<file path="src/rtl/periph_bus_ctrl_pkg.sv">
// Shared constants for the peripheral bus controller: I/O offsets, FSM states, UART framing.
package periph_bus_ctrl_pkg;

  localparam logic [11:0] OFF_LED       = 12'h000;
  localparam logic [11:0] OFF_SW        = 12'h004;
  localparam logic [11:0] OFF_UART_DATA = 12'h008;
  localparam logic [11:0] OFF_UART_STAT = 12'h00C;

  // Start bit + 8 data bits + stop bit.
  localparam int unsigned UART_FRAME_BITS = 10;

  typedef logic [1:0] state_t;
  localparam state_t ST_IDLE     = 2'd0;
  localparam state_t ST_RAM_WAIT = 2'd1;
  localparam state_t ST_IO_RESP  = 2'd2;

endpackage

</file>
<file path="src/rtl/periph_bus_ctrl_uart_tx.sv">
// 8N1 UART transmitter, LSB first; busy covers start bit through end of stop bit.
module uart_tx
  import periph_bus_ctrl_pkg::*;
#(
  parameter int unsigned CLKS_PER_BIT = 868
) (
  input  logic       clk,
  input  logic       reset,
  input  logic       start,
  input  logic [7:0] data,
  output logic       busy,
  output logic       txd
);

  localparam int unsigned CNT_W = $clog2(CLKS_PER_BIT);
  localparam int unsigned BIT_W = $clog2(UART_FRAME_BITS);

  logic [CNT_W-1:0] clk_cnt;
  logic [BIT_W-1:0] bit_cnt;
  logic [8:0]       shreg;

  // Frame sequencer: start bit is driven on acceptance, then data LSB first, then stop.
  always_ff @(posedge clk or posedge reset) begin
    if (reset) begin
      busy    <= 1'b0;
      txd     <= 1'b1;
      clk_cnt <= '0;
      bit_cnt <= '0;
      shreg   <= '0;
    end else if (!busy) begin
      if (start) begin
        busy    <= 1'b1;
        txd     <= 1'b0;
        shreg   <= {1'b1, data};
        clk_cnt <= '0;
        bit_cnt <= '0;
      end
    end else if (clk_cnt == CNT_W'(CLKS_PER_BIT - 1)) begin
      clk_cnt <= '0;
      if (bit_cnt == BIT_W'(UART_FRAME_BITS - 1)) begin
        busy <= 1'b0;
        txd  <= 1'b1;
      end else begin
        txd     <= shreg[0];
        shreg   <= {1'b0, shreg[8:1]};
        bit_cnt <= bit_cnt + 1'b1;
      end
    end else begin
      clk_cnt <= clk_cnt + 1'b1;
    end
  end

endmodule

</file>
<file path="src/rtl/periph_bus_ctrl.sv">
// Single-outstanding bus controller routing requests to external RAM or a small I/O window.
module periph_bus_ctrl
  import periph_bus_ctrl_pkg::*;
#(
  parameter int unsigned DATA_W       = 32,
  parameter int unsigned ADDR_W       = 32,
  parameter int unsigned LED_W        = 16,
  parameter int unsigned SW_W         = 8,
  parameter int unsigned RAM_LATENCY  = 1,
  parameter logic [31:0] IO_BASE      = 32'h0000_F000,
  parameter int unsigned CLKS_PER_BIT = 868
) (
  input  logic              clk,
  input  logic              reset,
  input  logic              req_valid,
  output logic              req_ready,
  input  logic              req_write,
  input  logic [ADDR_W-1:0] req_addr,
  input  logic [DATA_W-1:0] req_wdata,
  output logic              rsp_valid,
  output logic [DATA_W-1:0] rsp_rdata,
  output logic              rsp_err,
  output logic [ADDR_W-1:0] ram_addr,
  output logic              ram_we,
  output logic [DATA_W-1:0] ram_wdata,
  input  logic [DATA_W-1:0] ram_rdata,
  input  logic [SW_W-1:0]   sw,
  output logic [LED_W-1:0]  led,
  output logic              txd
);

  localparam int unsigned       LAT_W     = 3;
  localparam logic [ADDR_W-1:0] IO_BASE_A = ADDR_W'(IO_BASE);

  state_t            state, state_nxt;
  logic [LAT_W-1:0]  lat_cnt;
  logic              accept_c, is_io_c, rsp_valid_nxt;
  logic [11:0]       off_c;
  logic              io_err_c, led_we_c, uart_start_c;
  logic [DATA_W-1:0] io_rdata_c;
  logic [SW_W-1:0]   sw_meta, sw_sync;
  logic              rsp_valid_q, rsp_err_q, rsp_ram_q, rsp_wr_q;
  logic [DATA_W-1:0] io_rdata_q;
  logic              tx_busy;

  // Request acceptance, window decode and the RAM side, which is driven in the accept cycle.
  assign req_ready = (state == ST_IDLE);
  assign accept_c  = req_valid && req_ready;
  assign is_io_c   = (req_addr[ADDR_W-1:12] == IO_BASE_A[ADDR_W-1:12]);
  assign off_c     = req_addr[11:0];
  assign ram_addr  = req_addr;
  assign ram_wdata = req_wdata;
  assign ram_we    = accept_c && !is_io_c && req_write;

  // I/O register decode: read data, error flag and side-effect strobes.
  always_comb begin
    io_err_c     = 1'b0;
    io_rdata_c   = '0;
    led_we_c     = 1'b0;
    uart_start_c = 1'b0;
    if (off_c[1:0] != 2'b00) begin
      io_err_c = 1'b1;
    end else begin
      case (off_c)
        OFF_LED: begin
          if (req_write) led_we_c = accept_c && is_io_c;
          else           io_rdata_c = DATA_W'(led);
        end
        OFF_SW: begin
          if (req_write) io_err_c = 1'b1;
          else           io_rdata_c = DATA_W'(sw_sync);
        end
        OFF_UART_DATA: begin
          if (!req_write || tx_busy) io_err_c = 1'b1;
          else                       uart_start_c = accept_c && is_io_c;
        end
        OFF_UART_STAT: begin
          if (!req_write) io_rdata_c = DATA_W'(tx_busy);
        end
        default: io_err_c = 1'b1;
      endcase
    end
  end

  // Next state and response strobe.
  always_comb begin
    state_nxt     = state;
    rsp_valid_nxt = 1'b0;
    case (state)
      ST_IDLE: begin
        if (accept_c) begin
          state_nxt     = is_io_c ? ST_IO_RESP : ST_RAM_WAIT;
          rsp_valid_nxt = is_io_c || (RAM_LATENCY == 1);
        end
      end
      ST_RAM_WAIT: begin
        if (lat_cnt == LAT_W'(RAM_LATENCY))     state_nxt     = ST_IDLE;
        if (lat_cnt == LAT_W'(RAM_LATENCY - 1)) rsp_valid_nxt = 1'b1;
      end
      ST_IO_RESP: state_nxt = ST_IDLE;
      default:    state_nxt = ST_IDLE;
    endcase
  end

  // State register and RAM latency counter.
  always_ff @(posedge clk or posedge reset) begin
    if (reset) begin
      state   <= ST_IDLE;
      lat_cnt <= '0;
    end else begin
      state <= state_nxt;
      if (accept_c)                  lat_cnt <= LAT_W'(1);
      else if (state == ST_RAM_WAIT) lat_cnt <= lat_cnt + 1'b1;
    end
  end

  // Response capture; I/O data is latched at acceptance, RAM data is passed through later.
  always_ff @(posedge clk or posedge reset) begin
    if (reset) begin
      rsp_valid_q <= 1'b0;
      rsp_err_q   <= 1'b0;
      rsp_ram_q   <= 1'b0;
      rsp_wr_q    <= 1'b0;
      io_rdata_q  <= '0;
    end else begin
      rsp_valid_q <= rsp_valid_nxt;
      if (accept_c) begin
        rsp_ram_q  <= !is_io_c;
        rsp_wr_q   <= req_write;
        rsp_err_q  <= is_io_c && io_err_c;
        io_rdata_q <= (is_io_c && !io_err_c) ? io_rdata_c : '0;
      end
    end
  end

  // Response outputs are forced to zero outside the response pulse.
  always_comb begin
    rsp_rdata = '0;
    if (rsp_valid_q) begin
      if (!rsp_ram_q)     rsp_rdata = io_rdata_q;
      else if (!rsp_wr_q) rsp_rdata = ram_rdata;
    end
  end
  assign rsp_valid = rsp_valid_q;
  assign rsp_err   = rsp_valid_q && rsp_err_q;

  // LED register and two-flop switch synchroniser.
  always_ff @(posedge clk or posedge reset) begin
    if (reset) begin
      led     <= '0;
      sw_meta <= '0;
      sw_sync <= '0;
    end else begin
      sw_meta <= sw;
      sw_sync <= sw_meta;
      if (led_we_c) led <= req_wdata[LED_W-1:0];
    end
  end

  uart_tx #(
    .CLKS_PER_BIT(CLKS_PER_BIT)
  ) u_uart_tx (
    .clk  (clk),
    .reset(reset),
    .start(uart_start_c),
    .data (req_wdata[7:0]),
    .busy (tx_busy),
    .txd  (txd)
  );

endmodule

</file>
<file path="config.mk">
export PLATFORM = ihp-sg13g2
export DESIGN_NAME = periph_bus_ctrl
export DESIGN_NICKNAME = d
export VERILOG_FILES = /design/src/rtl/periph_bus_ctrl_pkg.sv /design/src/rtl/periph_bus_ctrl_uart_tx.sv /design/src/rtl/periph_bus_ctrl.sv
export SDC_FILE = /design/constraint.sdc
export NUM_CORES = 1
export LEC_CHECK = 0
export BUFFER_PORTS_ARGS = -buffer_cell sg13g2_buf_2
export CORE_MARGIN = 20
export CORE_UTILIZATION = 50
export DETAILED_ROUTE_END_ITERATION = 16
export PLACE_DENSITY = 0.85
export SYNTH_ARGS = -nofsm -noshare
export SYNTH_HDL_FRONTEND = slang
export SYNTH_SLANG_ARGS = --single-unit
</file>
<file path="constraint.sdc">
create_clock -name clk -period 5.6 [get_ports clk]
set_input_delay 0.84 -clock clk [delete_from_list [all_inputs] [get_ports clk]]
set_output_delay 0.84 -clock clk [all_outputs]
set_load 0.005 [all_outputs]
</file>
==> reports/summary.txt, run 1 <==
CTS Buffer Depth: 2
crit-path leading delay family: buffers and inverters
slack of the critical path: 3151 ps
largest net degree at the start of global routing: 17
# setup viols final: 0
Residual DRC: 0
I/O Buffers: 192
initial antenna violation count: 0
TNS Setup: 0 ps
CP max stage delay: 210 ps
Sw Ratio: 19.27%
gate count of the mapped netlist: 466
Power Density: 148.0 nW/µm²
worst-path cell with the longest stage delay: nor2_1
Metal3 WL: 7.462 mm
share of cells above drive strength 1: 34.53%
Syn Area/Cell: 16.59 µm²
RSZ-0062 raised after global routing: false
Antenna Violating Nets Remaining: 0
Final Hold Viols: 0
Routed WL: 18.51 mm
Root Buffer: buf_4
Routed WL per cell: 28.93 µm
fill count: 743
Peak supply drop: 0.002863 V
Final Skew: 3.989 ps
CTS clk-pin slew, worst paths: 30 ps
failing checks: max-fanout violations
CP Class: register to output port
Core Region: 14980 µm²
Resize count post-CTS: 0
combinational power share: 14.9%
WL Metal2: 10.52 mm
mapped cell area: 7729 µm²
worst rel slew slack: 83.91%
first-pass GRT wire length: 27.16 mm
Overflow after GRT: 0
Reg area: 4017 µm²
Die H: 164.3 µm
Tmin final: 2449 ps
synth warn: 1
iteration count of the initial detailed-routing pass: 4
Int Pwr: 1141 µW
CP Capture Type: output port
H-tree level count: 4
Crit path required time: 4760 ps
max-fanout violation count: 1
Worst Path Buf+Inv: 5
P_sw: 272.4 µW
CTS Buf Count: 17
max-cap violations: 0
die area: 27000 µm²
Flop pwr share: 58.6%
Hold-fix buffers, CTS: 0
DR WL Metal4: 527 µm
vias in the first global route: 3813
CP max FO: 8
Critical Path Source Type: register
area of the multi-input gates: 2916 µm²
Syn Nets: 574
post-synthesis sequential area ratio: 51.98%
register bit count reported by yosys: 82
crit-path cells: nand2_1 -> nor2_1 -> buf_1 -> buf_1 -> buf_1 -> a22oi_1 -> inv_1 -> buf_2
post-synthesis simple-gate area fraction: 17.51%
DP HPWL: 15.14 mm
Post-CTS Setup Inserts: 0
vias per inst: 5.909
Cell Rows: 32
Max Slew Vio Count: 0
Most common cell on crit path: buf_1
gr usage total: 9.025%
initial core utilization: 51.60%
Routability Congestion: 0.5013
combinational family with the most area after synthesis: simple AND/OR/NAND/NOR gates
Area Overhead vs Synth: 23.54%
CTS tree: done
final period utilization: 43.73%
CTS sink cnt: 82
Antenna Cells: 0
Initial DRC Count: 263
CP arrival: 1610 ps
worst min-delay path class: register to register
Fin Hold WS: 192.3 ps
via count: 3782
Compound-Gate Fraction of Synth Area: 10.48%
Clock Power Share: 26.5%
Slew @ Worst Pin: 403.6 ps
Unique masters post-synth: 32
maximum clock frequency: 408.4 MHz
Setup Slack @ Placement: 3139 ps
Tapcells: 0
Leak Pwr: 0.4068 µW
status: finished, violations left
Skew-Pair Late Insertion Delay: 330 ps
Ports: 225
die extent in x: 164.3 µm
xor and xnor area share after synthesis: 1.127%
Layout Nets: 736
mux contribution to synthesized area: 8.592%
## synthesized netlist by cell type, drive strengths merged
cell	instances	area, µm²
and2	24	217.7
inv	29	159.7
or4	2	29.03
buf	83	636.9
a21oi	11	99.79
nor3	5	45.36
nor2	14	108.9
and4	5	72.58
mux2	36	664.1
nand3	9	81.65
nand4	8	87.09
dfrbpq	82	4017
nand2b	17	154.2
a21o	3	38.10
xnor2	3	43.55
nor4	6	97.98
nor2b	14	127.0
or3	1	12.70
a22oi	21	227.8
or2	3	27.22
nand2	35	254.0
nand3b	1	12.70
xor2	3	43.55
o21ai	49	444.5
and3	2	25.40
## sequential cells by signal (all words and copies together), names as in the netlist
name / cells
state: 2
rsp_valid: 1
led: 16
rsp_ram_q: 1
sw_sync: 8
sw_meta: 8
io_rdata_q: 16
u_uart_tx.shreg: 9
rsp_err_q: 1
u_uart_tx.busy: 1
u_uart_tx.bit_cnt: 4
u_uart_tx.txd: 1
lat_cnt: 3
u_uart_tx.clk_cnt: 10
rsp_wr_q: 1
## per-stage QoR
stage	instances	cell area [µm²]	utilization (%)	total power [µW]
3_5_place_dp	609	9081	60.62	1046
5_1_grt	640	9549	63.75	1463
4_1_cts	640	9549	63.75	1419
3_3_place_gp	609	9081	60.62	1036
2_1_floorplan	466	7729	-	943.1
6_report	640	9549	63.75	1413
## per-layer routing
layer | GRT usage [%] | part of all wire (%) | vias to the layer above
Metal4 | 0.2215 | 2.8 | 0
Metal3 | 12.78 | 40 | 113
Metal1 | - | - | 1919
Metal2 | 24.52 | 57 | 1750
Metal5 | 0 | 0 | -
## worst reg2reg max path, stage delays in order, from the launching register on
cell      delay, ps
dfrbpq_1        250
and4_1          210
nand4_1         360
or2_1           220
o21ai_1          90
buf_1           250
mux2_1          210
## path summary, 6_finish.rpt
kind | endpoint | slack (ps) | startpoint | cells past startpoint
worst max-delay path | rsp_rdata[9] | 3150 | rsp_valid$_DFF_PP0_ | 8
worst min-delay path | sw_sync[6]$_DFF_PP0_ | 190 | sw_meta[6]$_DFF_PP0_ | 0
worst max register to register | u_uart_tx.shreg[6]$_DFFE_PP0P_ | 3900 | u_uart_tx.clk_cnt[0]$_DFFE_PP0P_ | 6
worst min register to register | sw_sync[6]$_DFF_PP0_ | 190 | sw_meta[6]$_DFF_PP0_ | 0
max in group asynchronous | io_rdata_q[11]$_DFFE_PP0P_ | 3760 | reset | 6
min in group asynchronous | u_uart_tx.clk_cnt[4]$_DFFE_PP0P_ | 830 | reset | 2
## cells by family (layout without fill, tap and decap cells)
logic type	after synthesis	in the layout
AO/OA/AOI/OAI	84	84
AND/OR/NAND/NOR	146	146
multiplexers	36	36
flip-flops	82	82
buffers and inverters	112	286
XOR/XNOR	6	6
## cell type report
type	instances	share of cell area, %
Sequential cell	82	42.07
Timing Repair Buffer	226	20.82
Clock inverter	14	0.7980
Clock buffer	17	4.104
Multi-Input combinational cell	272	30.53
Inverter	29	1.672
## power groups by stage
stage | sequential (µW) | clock (µW) | combinational, µW
after CTS | 828 | 379 | 212
after detailed placement | 835 | 0 | 211
after global routing | 830 | 402 | 231
after floorplan | 834 | 0 | 109
after global placement | 834 | 0 | 202
final | 828 | 375 | 211
## cells in the final DEF (no fill, tap or decap), types with 9 or more instances in the layout
cell type  count
nor2_1        12
nor2b_1       14
a22oi_1       21
dfrbpq_1      82
inv_1         42
nand2b_1      17
buf_2        192
o21ai_1       49
nand2_1       35
a21oi_1       11
and2_1        24
buf_1         34
buf_8         16
mux2_1        30
nand3_1        9
(Power assumes the default switching activity.)
==> run 2, diff against run 1 <==
--- a/config.mk
+++ b/config.mk
@@ -7,9 +7,9 @@
 export LEC_CHECK = 0
 export BUFFER_PORTS_ARGS = -buffer_cell sg13g2_buf_2
 export CORE_MARGIN = 20
-export CORE_UTILIZATION = 50
+export CORE_UTILIZATION = 48
 export DETAILED_ROUTE_END_ITERATION = 16
-export PLACE_DENSITY = 0.85
+export PLACE_DENSITY = 0.82
 export SYNTH_ARGS = -nofsm -noshare
 export SYNTH_HDL_FRONTEND = slang
 export SYNTH_SLANG_ARGS = --single-unit
==> constraint.sdc (replaced) <==
create_clock -name clk -period 2.5 [get_ports clk]
set_input_delay 0.375 -clock clk [delete_from_list [all_inputs] [get_ports clk]]
set_output_delay 0.375 -clock clk [all_outputs]
set_load 0.005 [all_outputs]
==> reports/summary.txt, run 2 (same netlist as run 1, synthesis figures left out) <==
status: finished, violations left
failing checks: max-fanout violations
Residual DRC: 0 (unchanged)
Clock Power Share: 26.5% (about the same)
Top Registers: io_rdata_q: 16 flops, led: 16 flops, u_uart_tx.clk_cnt: 10 flops
Antenna Cells: 0 (unchanged)
placed insts: 610 (+0.16%)
Critical Path Source Type: register
worst rel slew slack: 84.91% (+1.0 points)
Routability Congestion: 0.6144 (+23%)
Flop pwr share: 58.6% (about the same)
first-pass GRT wire length: 27.14 mm (about the same)
Tapcells: 0 (unchanged)
DR WL Metal4: 465 µm (-12%)
via count: 3784 (+0.053%)
vias per inst: 5.903 (-0.10%)
Antenna Violating Nets Remaining: 0 (unchanged)
maximum clock frequency: 586.4 MHz
Skew-Pair Late Insertion Delay: 340 ps (about the same)
area post-placement: 9088 µm² (about the same)
Metal3 WL: 7.483 mm (+0.28%)
Tmin final: 1705 ps
Int Pwr: 2556 µW (+120%)
Crit. Startpoint: rsp_valid$_DFF_PP0_
CTS tree: done
Ports: 225 (unchanged)
initial antenna violation count: 0 (unchanged)
Root Buffer: buf_4
combinational power share: 14.9% (about the same)
Max Slew Vio Count: 0 (unchanged)
P_sw: 608.5 µW (+120%)
vias in the first global route: 3755 (-1.5%)
iteration count of the initial detailed-routing pass: 4 (unchanged)
Die H: 166.9 µm (+1.6%)
Resize count post-CTS: 0 (unchanged)
CP Class: register to output port
H-tree level count: 4 (unchanged)
DP HPWL: 15.40 mm (+1.7%)
Cell Rows: 32 (unchanged)
Layout Nets: 737 (+0.14%)
commonest non-fill, non-tap cell in the layout: buf_2
initial core utilization: 50.43% (-1.2 points)
die extent in x: 166.9 µm (+1.6%)
max-fanout violation count: 1 (unchanged)
Slew @ Worst Pin: 378.5 ps (-25.08 ps)
CTS clk-pin slew, worst paths: 30 ps (about the same)
worst min-delay path class: primary input to register
RSZ-0062 raised after global routing: false
WL Metal2: 10.57 mm (+0.45%)
Power Density: 331.2 nW/µm² (+120%)
Hold-fix buffers, CTS: 0 (unchanged)
Leak Pwr: 0.4310 µW (+6.0%)
final non-filler cell area: 9556 µm² (about the same)
Final Skew: 6.112 ps (+2.123 ps)
final core utilization: 62.35% (-1.4 points)
final period utilization: 68.22%
Post-CTS Setup Inserts: 0 (unchanged)
Initial DRC Count: 210 (-20%)
Routed WL: 18.52 mm (about the same)
Peak supply drop: 0.008280 V (+190%)
Routed WL per cell: 28.89 µm (-0.12%)
crit-path cells: nand2_1 -> nor2_1 -> buf_1 -> buf_1 -> a22oi_1 -> inv_1 -> buf_2
Sw Ratio: 19.23% (-0.041 points)
CP arrival: 1330 ps (-280 ps)
largest net degree at the start of global routing: 17 (unchanged)
Final Hold Viols: 0 (unchanged)
# setup viols final: 0 (unchanged)
non-filler instance count after layout: 641 (+0.16%)
HP Start: sw[6]
gr usage total: 8.629% (-0.40 points)
TNS Setup: 0 ps (unchanged)
CTS Buffer Depth: 2 (unchanged)
most frequent cells in the layout: buf_2 (192), dfrbpq_1 (82), o21ai_1 (49)
CP Capture Type: output port
Area Overhead vs Synth: 23.64% (about the same)
CTS sink cnt: 82 (unchanged)
share of cells above drive strength 1: 34.48% (-0.054 points)
CTS Buf Count: 17 (unchanged)
worst-path cell with the longest stage delay: dfrbpq_1
I/O Buffers: 192 (unchanged)
Most common cell on crit path: buf_1
Overflow after GRT: 0 (unchanged)
die area: 27850 µm² (+3.1%)
R2R Setup Slk: 810 ps (-3090 ps)
max-cap violations: 0 (unchanged)
Reg2Reg Launch Point: u_uart_tx.clk_cnt[5]$_DFFE_PP0P_
Core Region: 15330 µm² (+2.3%)
Crit path required time: 2120 ps (-2640 ps)
CP max FO: 8 (unchanged)
CP max stage delay: 200 ps (about the same)
[run 2: cell types whose count changed in the layout (fill, tap and decap cells not counted), sizes merged]
| cell | previous run | this run |
|---|---|---|
| buf | 243 | 244 |
[run 2: worst max-delay path: cells and delay by family, from the launching register on]
| family | cells | cell delay (ps) |
|---|---|---|
| buffers and inverters | 4 | 470 |
| and+or+nand+nor | 2 | 220 |
| DFF | 1 | 200 |
| AOI/OAI and AO/OA | 1 | 100 |
[run 2: final cells by class]
type	instances	area, µm²
clock buffers	17	391.9
fillers	753	5772
inverters	29	159.7
clock inverters	14	76.20
repair buffers	227	1996
flip-flops and latches	82	4017
multi-input cells	272	2916
[run 2: stage by stage]
| stage | power (µW) | hold slack (ps) | worst slack (ps) |
|---|---|---|---|
| after floorplan | 2113 | 183.6 | 495.8 |
| after global placement | 2326 | 184.1 | 586.4 |
| after detailed placement | 2343 | 184.2 | 517.4 |
| after CTS | 3178 | 116.3 | 770.2 |
| after global routing | 3276 | 98.30 | 672.7 |
| final | 3165 | 127.0 | 794.5 |
[run 2: metal layers]
metal | track usage (%) | vias to the layer above
Metal5 | 0 | -
Metal1 | - | 1916
Metal4 | 0.1925 | 2
Metal3 | 12.28 | 103
Metal2 | 23.42 | 1763
[run 2: power by group through the flow]
stage	Clock (µW)	Sequential [µW]	Combinational, µW
2_1_floorplan	0	1870	245
3_3_place_gp	0	1870	458
3_5_place_dp	0	1870	472
4_1_cts	850	1850	474
5_1_grt	900	1860	517
6_report	839	1850	472
[run 2: path summary, 6_finish.rpt]
| check | end | depth (start not counted) |
|---|---|---|
| min reg2reg | sw_sync[4]$_DFF_PP0_ | 0 |
| min | sw_meta[6]$_DFF_PP0_ | 1 |
| min in group asynchronous | lat_cnt[1]$_DFFE_PP0P_ | 2 |
| max reg2reg | u_uart_tx.shreg[6]$_DFFE_PP0P_ | 6 |
| max in group asynchronous | sw_meta[4]$_DFF_PP0_ | 4 |
| max | rsp_rdata[15] | 7 |
==> run 3, diff against run 2 <==
--- a/config.mk
+++ b/config.mk
@@ -5,11 +5,12 @@
 export SDC_FILE = /design/constraint.sdc
 export NUM_CORES = 1
 export LEC_CHECK = 0
+export ABC_AREA = 1
 export BUFFER_PORTS_ARGS = -buffer_cell sg13g2_buf_2
 export CORE_MARGIN = 20
-export CORE_UTILIZATION = 48
+export CORE_UTILIZATION = 44
 export DETAILED_ROUTE_END_ITERATION = 16
-export PLACE_DENSITY = 0.82
+export PLACE_DENSITY = 0.79
 export SYNTH_ARGS = -nofsm -noshare
 export SYNTH_HDL_FRONTEND = slang
 export SYNTH_SLANG_ARGS = --single-unit
==> constraint.sdc (replaced) <==
create_clock -name clk -period 1.5 [get_ports clk]
set_input_delay 0.225 -clock clk [delete_from_list [all_inputs] [get_ports clk]]
set_output_delay 0.225 -clock clk [all_outputs]
set_load 0.005 [all_outputs]
==> reports/summary.txt, run 3 <==
die area: 30180 µm² (+8.3%)
gr usage total: 8.315% (-0.31 points)
post-synthesis sequential area ratio: 51.06% (-0.92 points)
worst-path cell with the longest stage delay: dfrbpq_1
Peak supply drop: 0.01351 V (+63%)
Post-synth top flop: dfrbpq_1
Leak Pwr: 0.5142 µW (+19%)
Synth top cells by count: nand2_1 (132), dfrbpq_1 (82), buf_1 (74)
synth warn: 1 (unchanged)
CTS clk-pin slew, worst paths: 30 ps (about the same)
Routed WL per cell: 25.45 µm (-12%)
maximum clock frequency: 750.0 MHz
CTS Buf Count: 17 (unchanged)
post-synthesis simple-gate area fraction: 27.19% (+9.7 points)
# setup viols final: 0 (unchanged)
gate count of the mapped netlist: 551 (+18%)
worst min-delay path class: primary input to register
Ports: 225 (unchanged)
crit-path cells: nor2_1 -> nand2_2 -> buf_1 -> nor3_2 -> nand2_2 -> nand2_2 -> buf_1 -> nand4_1 -> nand2_1
Max Slew Vio Count: 0 (unchanged)
Setup Slack @ Placement: 85.72 ps (-431.7 ps)
TNS Setup: 0 ps (unchanged)
CTS Buffer Depth: 2 (unchanged)
Synth area leaders: dfrbpq_1 (51%), nand2_1 (12%), buf_1 (6.8%), o21ai_1 (6.5%), nand3_1 (3.6%)
CTS sink cnt: 82 (unchanged)
xor and xnor area share after synthesis: 0.3690% (-0.76 points)
final period utilization: 88.89%
Worst Path Buf+Inv: 2 (-2)
Power Density: 521.9 nW/µm² (+58%)
Die H: 173.7 µm (+4.1%)
Reg-to-Reg End: u_uart_tx.shreg[2]$_DFFE_PP0P_
vias per inst: 5.473 (-7.3%)
Final Skew: 4.489 ps (-1.623 ps)
via count: 4083 (+7.9%)
max-fanout violation count: 1 (unchanged)
Antenna Cells: 0 (unchanged)
combinational family with the most area after synthesis: simple AND/OR/NAND/NOR gates
mapped cell area: 7867 µm² (+1.8%)
slack of the critical path: 166.6 ps (-627.9 ps)
Synth top area share: 51.06% (-0.92 points)
Compound-Gate Fraction of Synth Area: 7.979% (-2.5 points)
H-tree level count: 4 (unchanged)
Area Overhead vs Synth: 26.48%
largest net degree at the start of global routing: 17 (unchanged)
Metal3 WL: 8.658 mm (+16%)
Crit path required time: 1710 ps (-410 ps)
fill count: 918 (+22%)
failing checks: max-fanout violations
Antenna Violating Nets Remaining: 0 (unchanged)
HP Start: req_wdata[10]
share of cells above drive strength 1: 31.90% (-2.6 points)
vias in the first global route: 4086 (+8.8%)
worst hold endpoint: led[10]$_DFFE_PP0P_
post-synth top area cell: dfrbpq_1
iteration count of the initial detailed-routing pass: 4 (unchanged)
Critical Path Source Type: register
CP max FO: 8 (unchanged)
Core Region: 17150 µm² (+12%)
Initial DRC Count: 153 (-27%)
status: finished, violations left
R2R Setup Slk: 170 ps (-640 ps)
Top Registers: io_rdata_q: 16 flops, led: 16 flops, u_uart_tx.clk_cnt: 10 flops
Routed WL: 18.99 mm (+2.5%)
Unique masters post-synth: 27 (-16%)
Overflow after GRT: 0 (unchanged)
register bit count reported by yosys: 82 (unchanged)
Reg2Reg Launch Point: state[1]$_DFFE_PP0P_
commonest non-fill, non-tap cell in the layout: buf_2
max-cap violations: 0 (unchanged)
initial antenna violation count: 0 (unchanged)
CP Capture Type: register
Syn Area/Cell: 14.28 µm² (-14%)
Skew-Pair Late Insertion Delay: 330 ps (about the same)
worst rel slew slack: 89.54% (+4.6 points)
Root Buffer: buf_4
most frequent cells in the layout: buf_2 (198), nand2_1 (132), dfrbpq_1 (82)
CP arrival: 1540 ps (+210 ps)
WL Metal2: 9.762 mm (-7.6%)
DP HPWL: 15.91 mm (+3.3%)
Routability Congestion: 0.6617 (+7.7%)
CP Class: register to register
RSZ-0062 raised after global routing: false
Slew @ Worst Pin: 262.3 ps (-116.1 ps)
Tmin final: 1333 ps
I/O Buffers: 192 (unchanged)
Syn Nets: 659 (+15%)
Residual DRC: 0 (unchanged)
first-pass GRT wire length: 28.40 mm (+4.6%)
most common cell in the netlist: nand2_1
CTS tree: done
CP max stage delay: 180 ps (-20 ps)
Final Hold Viols: 0 (unchanged)
Most common cell on crit path: nand2_2
Cell Rows: 34 (+6.3%)
depth of the most critical reg-to-reg path: 9 (+3)
Tapcells: 0 (unchanged)
Layout Nets: 842 (+14%)
mux contribution to synthesized area: 1.845% (-6.7 points)
hold depth: 2 (+1)
initial core utilization: 45.87% (-4.6 points)
die extent in x: 173.7 µm (+4.1%)
DR WL Metal4: 553 µm (+19%)
crit-path leading delay family: simple AND/OR/NAND/NOR gates
==> run 3: stage by stage <==
| step | total power (µW) | hold WS [ps] | cells | cell area, µm² | util [%] |
|---|---|---|---|---|---|
| finish | 5193 | 93.54 | 746 | 9950 | 58.02 |
| global route | 5380 | 47.46 | 746 | 9950 | 58.02 |
| CTS | 5199 | 73.38 | 742 | 9912 | 57.80 |
| detailed placement | 3771 | 184.2 | 702 | 9306 | 54.26 |
| global placement | 3744 | 185.5 | 702 | 9306 | 54.26 |
| floorplan | 3455 | 183.6 | 551 | 7869 | - |
==> run 3: worst max path at each step <==
stage          cells past startpoint                                to                 start
2_1_floorplan                     11  u_uart_tx.bit_cnt[1]$_DFFE_PP0P_           req_addr[4]
3_3_place_gp                       8         io_rdata_q[3]$_DFFE_PP0P_          req_addr[20]
3_5_place_dp                      10         io_rdata_q[7]$_DFFE_PP0P_           req_addr[9]
4_1_cts                            6                            ram_we  state[1]$_DFFE_PP0P_
5_1_grt                            6                      rsp_rdata[8]   rsp_valid$_DFF_PP0_
6_report                           9    u_uart_tx.shreg[2]$_DFFE_PP0P_  state[1]$_DFFE_PP0P_
==> run 3: cells by family after synthesis <==
logic type / count (synthesis)
xor gates and xnor gates: 2
buffers and inverters: 134
AOI/OAI and AO/OA: 68
muxes: 8
DFF: 82
and+or+nand+nor: 257
==> run 3: what timing repair did <==
action,CTS,global route
setup buffers,1,4
hold endpoints to repair,8,0
gates resized for setup,0,5
hold buffers,8,0
cloned,0,0
setup endpoints to repair,12,9
pin swaps,1,1
==> run 3: per-layer routing <==
layer	up-vias	track usage (%)	part of all wire (%)
Metal5	-	0	0.058
Metal4	2	0.1492	2.9
Metal3	107	13.28	46
Metal2	1826	20.68	51
Metal1	2148	-	-
==> run 3: where the power goes <==
| group | total, µW | switching [µW] | internal, µW |
|---|---|---|---|
| logic | 672 | 371 | 301 |
| registers | 3110 | 40.9 | 3070 |
| clock network | 1410 | 576 | 831 |
| total | 5190 | 989 | 4200 |
==> run 3: cell type report <==
type	count	area, µm²	area share, %
repair buffers	245	2226	22.37
inverters	53	297.6	2.991
flip-flops and latches	82	4017	40.37
clock buffers	17	391.9	3.939
multi-input cells	335	2941	29.56
clock inverters	14	76.20	0.7659
